--- config.mk ---
export PLATFORM = asap7
export DESIGN_NAME = data_mem_arbiter
export DESIGN_NICKNAME = d
export VERILOG_FILES = /design/src/rtl/data_mem_arbiter.sv
export SDC_FILE = /design/constraint.sdc
export NUM_CORES = 1
export LEC_CHECK = 0
export BUFFER_PORTS_ARGS = -buffer_cell BUFx2_ASAP7_75t_R
export CAP_MARGIN = 40
export CORE_UTILIZATION = 25
export CORNER = BC
export CTS_BUF_LIST = BUFx16f_ASAP7_75t_R
export CTS_CLUSTER_DIAMETER = 5
export DETAILED_ROUTE_END_ITERATION = 10
export MAX_ROUTING_LAYER = M5
export SYNTH_ARGS = -nofsm -noshare
export SYNTH_HDL_FRONTEND = slang
export SYNTH_SLANG_ARGS = --single-unit
export TNS_END_PERCENT = 100
--- constraint.sdc ---
# times in ps, capacitances in fF
create_clock -name clk -period 820 [get_ports clk]
set_input_delay 123 -clock clk [delete_from_list [all_inputs] [get_ports clk]]
set_output_delay 123 -clock clk [all_outputs]
set_load 10 [all_outputs]
--- src/rtl/data_mem_arbiter.sv ---
// Two-port round-robin arbiter and sequencer for a single-port synchronous-read data memory.
// Sub-word stores become a read-modify-write because the memory only has a whole-word write enable.
module data_mem_arbiter #(
  parameter int DATA_WIDTH = 32,
  parameter int ADDR_WIDTH = 10
) (
  input  logic                  clk,
  input  logic                  rst,
  input  logic                  p0_req_valid,
  output logic                  p0_req_ready,
  input  logic                  p0_req_we,
  input  logic [ADDR_WIDTH-1:0] p0_req_addr,
  input  logic [DATA_WIDTH-1:0] p0_req_wdata,
  input  logic [3:0]            p0_req_be,
  output logic                  p0_resp_valid,
  output logic [DATA_WIDTH-1:0] p0_resp_rdata,
  input  logic                  p1_req_valid,
  output logic                  p1_req_ready,
  input  logic                  p1_req_we,
  input  logic [ADDR_WIDTH-1:0] p1_req_addr,
  input  logic [DATA_WIDTH-1:0] p1_req_wdata,
  input  logic [3:0]            p1_req_be,
  output logic                  p1_resp_valid,
  output logic [DATA_WIDTH-1:0] p1_resp_rdata,
  output logic [ADDR_WIDTH-1:0] mem_a,
  output logic                  mem_we,
  output logic [DATA_WIDTH-1:0] mem_wd,
  input  logic [DATA_WIDTH-1:0] mem_rd,
  output logic                  busy
);

  typedef enum logic [2:0] {IDLE, ISSUE, RD_WAIT, RMW_WR, DONE} state_t;

  state_t                state_reg, state_next;
  logic                  last_grant_reg;
  logic                  owner_reg;
  logic                  we_reg;
  logic [ADDR_WIDTH-1:0] addr_reg;
  logic [DATA_WIDTH-1:0] wdata_reg;
  logic [3:0]            be_reg;
  logic [DATA_WIDTH-1:0] merged_reg;
  logic [DATA_WIDTH-1:0] p0_rdata_reg, p1_rdata_reg;

  logic                  grant_valid;
  logic                  grant_port;
  logic                  accept;
  logic                  resp_fire;
  logic                  load_resp;
  logic [DATA_WIDTH-1:0] be_mask;

  // Both requesting: the port that did not win last time gets the grant.
  always_comb begin
    grant_valid = p0_req_valid | p1_req_valid;
    if (p0_req_valid && p1_req_valid) begin
      grant_port = ~last_grant_reg;
    end else begin
      grant_port = p1_req_valid;
    end
  end

  assign accept       = (state_reg == IDLE) && grant_valid;
  assign p0_req_ready = accept && !grant_port;
  assign p1_req_ready = accept && grant_port;
  assign busy         = (state_reg != IDLE);

  for (genvar gi = 0; gi < 4; gi++) begin : g_lane_mask
    assign be_mask[8*gi +: 8] = {8{be_reg[gi]}};
  end

  always_comb begin
    state_next = state_reg;
    mem_a      = '0;
    mem_we     = 1'b0;
    mem_wd     = '0;
    resp_fire  = 1'b0;
    load_resp  = 1'b0;
    case (state_reg)
      IDLE: begin
        if (accept) begin
          state_next = ISSUE;
        end
      end
      ISSUE: begin
        mem_a = addr_reg;
        if (!we_reg) begin
          state_next = RD_WAIT;
        end else if (be_reg == 4'hF) begin
          mem_we     = 1'b1;
          mem_wd     = wdata_reg;
          state_next = DONE;
        end else if (be_reg == 4'h0) begin
          state_next = DONE;
        end else begin
          state_next = RD_WAIT;
        end
      end
      RD_WAIT: begin
        mem_a = addr_reg;
        if (!we_reg) begin
          resp_fire  = 1'b1;
          load_resp  = 1'b1;
          state_next = IDLE;
        end else begin
          state_next = RMW_WR;
        end
      end
      RMW_WR: begin
        mem_a      = addr_reg;
        mem_we     = 1'b1;
        mem_wd     = merged_reg;
        state_next = DONE;
      end
      DONE: begin
        mem_a      = addr_reg;
        resp_fire  = 1'b1;
        state_next = IDLE;
      end
      default: state_next = IDLE;
    endcase
  end

  // Load data is forwarded straight from the memory on the response cycle, then held.
  assign p0_resp_valid = resp_fire && !owner_reg;
  assign p1_resp_valid = resp_fire && owner_reg;
  assign p0_resp_rdata = (load_resp && !owner_reg) ? mem_rd : p0_rdata_reg;
  assign p1_resp_rdata = (load_resp && owner_reg) ? mem_rd : p1_rdata_reg;

  always_ff @(posedge clk or posedge rst) begin
    if (rst) begin
      state_reg      <= IDLE;
      last_grant_reg <= 1'b1;
      owner_reg      <= 1'b0;
      we_reg         <= 1'b0;
      addr_reg       <= '0;
      wdata_reg      <= '0;
      be_reg         <= '0;
      merged_reg     <= '0;
      p0_rdata_reg   <= '0;
      p1_rdata_reg   <= '0;
    end else begin
      state_reg <= state_next;
      if (accept) begin
        owner_reg      <= grant_port;
        last_grant_reg <= grant_port;
        we_reg         <= grant_port ? p1_req_we    : p0_req_we;
        addr_reg       <= grant_port ? p1_req_addr  : p0_req_addr;
        wdata_reg      <= grant_port ? p1_req_wdata : p0_req_wdata;
        be_reg         <= grant_port ? p1_req_be    : p0_req_be;
      end
      if (state_reg == RD_WAIT && we_reg) begin
        merged_reg <= (mem_rd & ~be_mask) | (wdata_reg & be_mask);
      end
      if (load_resp) begin
        if (owner_reg) begin
          p1_rdata_reg <= mem_rd;
        end else begin
          p0_rdata_reg <= mem_rd;
        end
      end
    end
  end

endmodule
**Yosys cells after proc, flatten, opt, wreduce, memory -nomap -nowiden**

Cells that the tools add are included.

- Bits in registers: 148
- Bits in latches: 0
- RAM bits: 0
- Memory bits (read-only): 0
- Input bits: 130
- Memories kept: 0

- Add/subtract/negate cells: 0
- Multipliers: 0
- Divide/modulo/power cells: 0
- Magnitude comparators: 0
- Eq/ne operators: 6
- Shift operators: 0
- Multiplexer cells: 23
- Bitwise gates (word level): 7
- Reductions and logical operators: 17

Operator list:

| kind | number |
|---|---|
| $mux W32 | 5 |
| $and A32 B32 Y32 | 2 |
| $pmux W32 S2 | 1 |
| $not A32 Y32 | 1 |
| $or A32 B32 Y32 | 1 |
| $mux W10 | 2 |
| $mux W3 | 4 |
| $pmux W3 S4 | 1 |
| $logic_and A1 B1 Y1 | 9 |
| $eq A3 B2 Y1 const B | 2 |
| $mux W1 | 6 |
| $eq A4 B4 Y1 const B | 1 |
| $logic_not A4 Y1 | 1 |
| $mux W4 | 1 |
| $pmux W1 S2 | 2 |
| $reduce_and A2 Y1 | 2 |
| $reduce_or A4 Y1 | 1 |
| $eq A3 B1 Y1 const B | 1 |
| $eq A3 B3 Y1 const B | 1 |
| $logic_not A3 Y1 | 1 |
| $reduce_bool A3 Y1 | 1 |
| $logic_not A1 Y1 | 2 |
| $mux W2 | 1 |
| $ne A2 B2 Y1 const B | 1 |
| 2 further kinds | 3 |

**Logic depth before layout (Yosys ltp)**

Gate-level depths: netlist (run 1).

- Word-level depth: 5
- Gate-level depth with buffers: 6

**Worst setup path before layout (run 1)**

Ideal clock, no wire load.

- Kind: reg-to-output
- Start point: reg be_reg[2]
- End point: out mem_wd[22]
- Data arrival time: 190.1 ps
- Slack: 506.9 ps
- Cell stages (with the launch flop): 7
- Path buffers: 3
- Cells stage by stage: DFFASRHQNx1 BUFx6f OR4x1 OR5x1 BUFx6f BUFx12f OAI22x1

- Longest elaborated chain between the ends: 4

Ends and longest elaborated chain:

| what | line | text |
|---|---|---|
| start: declaration | 40 | `logic [3:0] be_reg;` |
| start signal: assignment | 148 | `be_reg <= grant_port ? p1_req_be : p0_req_be;` |
| $eq A4 B4 Y1 | 87 | `end else if (be_reg == 4'hF) begin` |
| $mux W32 | 87 |  |
| $mux W32 | 85 | `if (!we_reg) begin` |
| $pmux W32 S2 | 77 | `case (state_reg)` |
| end: declaration | 27 | `output logic [DATA_WIDTH-1:0] mem_wd,` |

No other way between the ends.

**Worst setup path in the final report (run 1)**

- Start point: reg state_reg[1]
- End point: out mem_wd[28]

- Longest elaborated chain between the ends: 2

Ends and longest elaborated chain:

| what | line | text |
|---|---|---|
| start: declaration | 34 | `state_t state_reg, state_next;` |
| start signal: assignment | 141 | `state_reg <= state_next;` |
| $eq A3 B2 Y1 / $eq A3 B1 Y1 (equally long branches) | 77 |  |
| $pmux W32 S2 * | 77 |  |

Every way passes the cells marked *; elsewhere a longest branch is shown, timed or not.

==> results of run 1 <==
## critical path, cell delays in order, from the launching register on
cell         delay [ps]
DFFASRHQNx1          83
BUFx12               42
INVx1                71
OR5x1                36
BUFx3                53
OAI22x1              22
BUFx2                31
## per-layer routing
layer | up-vias | GRT usage
M1 | 3191 | -
M2 | 5051 | 0.1799
M3 | 570 | 0.1353
M4 | 164 | 0.03465
M5 | 0 | 0.03216
M6 | 0 | -
M7 | - | -
## layout make-up
type / instances / share of cell area
clock buffers: 17 / 0.03729
clock inverters: 14 / 0.007478
inverters: 136 / 0.04088
multi-input cells: 377 / 0.3176
flip-flops and latches: 148 / 0.3837
well taps: 158 / 0.03151
tie cells: 148 / 0.04427
repair buffers: 256 / 0.1373
## kinds of logic after synthesis
logic type	share of synthesized area
xor gates and xnor gates	0.001392
DFF	0.4869
other	0.0003796
and+or+nand+nor	0.1259
buffers and inverters	0.1102
AOI/OAI and AO/OA	0.2752
## per-stage QoR
step	total power [uW]	setup slack [ps]	utilization	instance area (um^2)	hold slack [ps]
floorplan	1589	312.5	-	121.7	48.87
global placement	1776	277.8	0.3016	137.9	37.28
detailed placement	1804	344.1	0.3055	139.7	37.58
CTS	2137	289.2	0.3198	146.2	37.77
global route	2193	260.4	0.3198	146.2	38.36
finish	2123	276.9	0.3198	146.2	37.35
## worst max-delay path by stage
stage	from	to	slack, ps	cells past startpoint
3_3_place_gp	state_reg[1]	p1_resp_rdata[28]	278	4
5_1_grt	state_reg[1]	mem_wd[29]	260	6
3_5_place_dp	state_reg[1]	mem_wd[9]	344	6
2_1_floorplan	rst	last_grant_reg	313	1
6_report	state_reg[1]	mem_wd[28]	277	6
4_1_cts	state_reg[1]	mem_wd[9]	289	6
## power breakdown
group | total, uW | internal [uW] | switching [uW]
combinational | 1180 | 410 | 770
clock | 331 | 198 | 133
sequential | 611 | 480 | 131
total | 2120 | 1090 | 1030
## placed cells by master (no fill, tap or decap), types with 33 or more instances in the layout
cell	n
AO222x2	47
AOI21x1	49
BUFx2	241
DFFASRHQNx1	148
INVx1	136
NAND2x1	50
OA21x2	81
OR5x1	33
TIEHIx1	148
==> impl_metrics.toml, run 1 <==
[floorplan]
fp.dieArea_um2 = 550.7
core_um2 = 457.3
start_util = 0.2520
io_pins = 242
placementRows = 79
die_w_um = 23.47
die_height_um = 23.47

[yosys]
yosysSeqAreaShare = 0.4869
yosysWarningCount = 1
post-synth-top-area-fraction = 0.4869
yosys-top-cells-area = "DFFASRHQNx1 49%, OA21x2 7.2%, AO222x2 7.1%"
syn-instance-count = 738
yosys.area.top_type = "DFFASRHQNx1"
postSynthAreaPerCell_um2 = 0.1561
yosysMostFrequentCell = "DFFASRHQNx1"
synthDistinctLibCells = 30
ys.flop_type = "DFFASRHQNx1"
ys_seq_elements = 148
syn_area_um2 = 115.2
synthTopCellsByCount = "148 x DFFASRHQNx1, 136 x INVx1, 81 x OA21x2"
async_flop_share = 1.000

[min_path]
whs_path_depth = 1
whs_endpoint = "p0_rdata_reg[12]"
hold_start = "p0_rdata_reg[12]"
hold_path_class = "reg2reg"

[cells_and_area]
multi_input_area_um2 = 46.44
layout-drive-gt1-share = 0.4069
num-nets-final = 1214
diodes = 0
syn_to_final_growth_pct = 26.90
regArea_um2 = 56.10
fillers = 2094
final_cells = 1254

[critical_path]
cp-start-kind = "flop"
reg2reg_slack_ps = 474
arrival_ps = 420
cp.required_ps = 697
endpoint_kind = "output pin"
rr_worst_depth = 5
crit_fanout = 35
r2r-start = "state_reg[1]"
r2r_end = "p1_rdata_reg[26]"
path_class = "reg2out"

[cts]
cts_hold_buf = 0
cts.path.max_buffers = 2
cts_setup_buffers = 0
cts_root_buffer = "BUFx16f"
clock-sinks = 148
cts.repair.resized = 0
insertion_delay_ps = 51
cts_tree = "built"
h-tree-depth = 4
path_clk_slew_ps = 10
cts-buffers-inserted = 17

[timing]
hold_viol = 0
min_period_over_period = 0.6623
slew_viol_final = 0
final.min_clock_period_ps = 543.1
max_freq_mhz = 1841
setup_viol_count_final = 0
rsz0062_at_grt = "false"
slew_headroom = 0.3532
fin_tns_setup_ps = 0
tightest_slew_ps = 207.0
finClkSkew_ps = 6.792

[global_route]
grt_pass1_wl_um = 5132
grt_max_degree = 76
track_usage = 0.1002
grt_pass1_vias = 8420
overflow = 0

[pwr]
leakage_uw = 0.06606
vdd_ir_drop_max_mv = 4.837
pwr_density_cell_nw_per_um2 = 14520

[job]
drv_cap = 0

[placement]
routabilityCongestion = 0.5987
io_buffers = 241
dpl.hpwl_um = 2563
placedCellCount = 1223

[routing]
totalWireLength_um = 3468
ant_nets = 0
routedLengthm2_um = 1448
dr_wl_m4_um = 321
vias_per_cell = 7.158
dr_total_vias = 8976
wire_per_inst_um = 2.766
drc_errors = 0
detailedRoute.firstPassIterationCount = 4
wl_m3_um = 1508
top_layer = "M5"
dr.first_iter.drc_count = 243

[status]
status = "finished clean"
No activity file was read; power rests on OpenSTA's default activity.
==> run 2: changes to the inputs <==
Clock period 820 ps to 492 ps, I/O delays scaled along.
==> impl_metrics.toml, run 2 (synthesized netlist as in run 1, its figures left out) <==
[critical_path]
crit_buf_inv = 4
endpoint_kind = "output pin"
worst_path_most_repeated_cell = "BUFx3"
cp-start-kind = "flop"
path_class = "reg2out"
cp_top_family = "buffers and inverters"
reg2reg_slack_ps = 149
cp_cell_sequence = "INVx1 > BUFx3 > OR5x1 > BUFx3 > OAI22x1 > BUFx2"
crit_fanout = 34
cp.required_ps = 418
max_stage_delay_ps = 72
arrival_ps = 341
cp_slowest_cell = "DFFASRHQNx1"

[status]
status = "finished clean"

[cells_and_area]
final_common_cell = "BUFx2"
syn_to_final_growth_pct = 27.17
final_cells = 1260
final_cell_mix = "241 x BUFx2, 148 x DFFASRHQNx1, 148 x TIEHIx1, 135 x INVx1, 81 x OA21x2"
layout-drive-gt1-share = 0.4111
num-nets-final = 1220
diodes = 0
fin_area_um2 = 146.5

[routing]
dr_total_vias = 9064
totalWireLength_um = 3517
drc_errors = 0
wire_per_inst_um = 2.791
dr.first_iter.drc_count = 181
vias_per_cell = 7.194
ant_nets = 0
detailedRoute.firstPassIterationCount = 4

[placement]
routabilityCongestion = 0.5786
dpl.hpwl_um = 2597
placedCellCount = 1228
post-place-ws_ps = 137.7
placed_cell_area_um2 = 139.7
io_buffers = 241

[timing]
setup_viol_count_final = 0
fin_ws_ps = 76.76
slew_headroom = 0.4710
slew_viol_final = 0
tightest_slew_ps = 169.3
fin_tns_setup_ps = 0
max_freq_mhz = 2408
min_period_over_period = 0.8440
final.min_clock_period_ps = 415.2
finClkSkew_ps = 7.004
hold_viol = 0
rsz0062_at_grt = "false"

[cts]
cts.path.max_buffers = 2
insertion_delay_ps = 50
cts_root_buffer = "BUFx16f"
cts_setup_buffers = 0
clock-sinks = 148
cts.repair.resized = 0
cts_tree = "built"
cts-buffers-inserted = 17
cts_hold_buf = 0
h-tree-depth = 4
path_clk_slew_ps = 10

[pwr]
p_total_uw = 3537
sw_frac_of_total = 0.4887
vdd_ir_drop_max_mv = 8.727
clkPwrFrac = 0.156
pwr_density_cell_nw_per_um2 = 24140
leakage_uw = 0.06610
p_int_uw = 1809
p_seq_frac = 0.281
switching_power_uw = 1729
pwr-share-comb = 0.563

[floorplan]
io_pins = 242
die_height_um = 23.47
core_um2 = 457.3
placementRows = 79
fp.dieArea_um2 = 550.7
die_w_um = 23.47
start_util = 0.2520

[global_route]
grt_pass1_wl_um = 5221
track_usage = 0.1018
grt_max_degree = 66
overflow = 0
grt_pass1_vias = 8487

[job]
drv_cap = 0

[min_path]
hold_path_class = "in2async"
[run 2: worst reg2reg max path, stage delays in order (launching register included)]
cell and delay (ps):
DFFASRHQNx1 77, BUFx3 41, OR2x2 60, NOR2x2 104
AO211x2 41
[run 2: stage by stage]
step           hold slack (ps)  utilization
2_1_floorplan            48.87            -
3_3_place_gp             37.60       0.3030
3_5_place_dp             37.49       0.3055
4_1_cts                  31.40       0.3197
5_1_grt                  36.10       0.3204
6_report                 34.76       0.3204
[run 2: final cells by class]
| cell class | count | area [um^2] |
|---|---|---|
| clock buffers | 17 | 5.453 |
| repair buffers | 262 | 20.40 |
| well taps | 158 | 4.607 |
| tie cells | 148 | 6.474 |
| flip-flops and latches | 148 | 56.10 |
| clock inverters | 14 | 1.079 |
| multi-input cells | 377 | 46.44 |
| inverters | 136 | 5.978 |
| fillers | 2133 | 310.7 |
[run 2: power groups by stage]
| stage | Clock, uW | Combinational [uW] | Sequential, uW |
|---|---|---|---|
| 3_3_place_gp | 0 | 1970 | 1000 |
| 5_1_grt | 575 | 2060 | 1010 |
| 3_5_place_dp | 0 | 2000 | 1000 |
| 2_1_floorplan | 0 | 1700 | 952 |
| 6_report | 550 | 1990 | 995 |
| 4_1_cts | 558 | 2000 | 997 |
[run 2: worst paths after layout]
| kind | start | cells after the start | endpoint |
|---|---|---|---|
| min reg2reg | p0_rdata_reg[12] | 1 | p0_rdata_reg[12] |
| max in group asynchronous | rst | 4 | state_reg[1] |
| max reg2reg | we_reg | 4 | state_reg[1] |
| max | state_reg[1] | 6 | mem_wd[18] |
| min | rst | 2 | wdata_reg[27] |
| min in group clk | p0_rdata_reg[12] | 1 | p0_rdata_reg[12] |
[run 2: routing by layer]
| layer | vias up | share of wire | track usage | wire (um) |
|---|---|---|---|---|
| M7 | - | 0 | - | 0 |
| M6 | 0 | 0 | - | 0 |
| M5 | 0 | 0.053 | 0.03296 | 186 |
| M4 | 161 | 0.091 | 0.03346 | 319 |
| M3 | 547 | 0.44 | 0.1373 | 1551 |
| M2 | 5153 | 0.41 | 0.1841 | 1459 |
| M1 | 3203 | - | - | - |
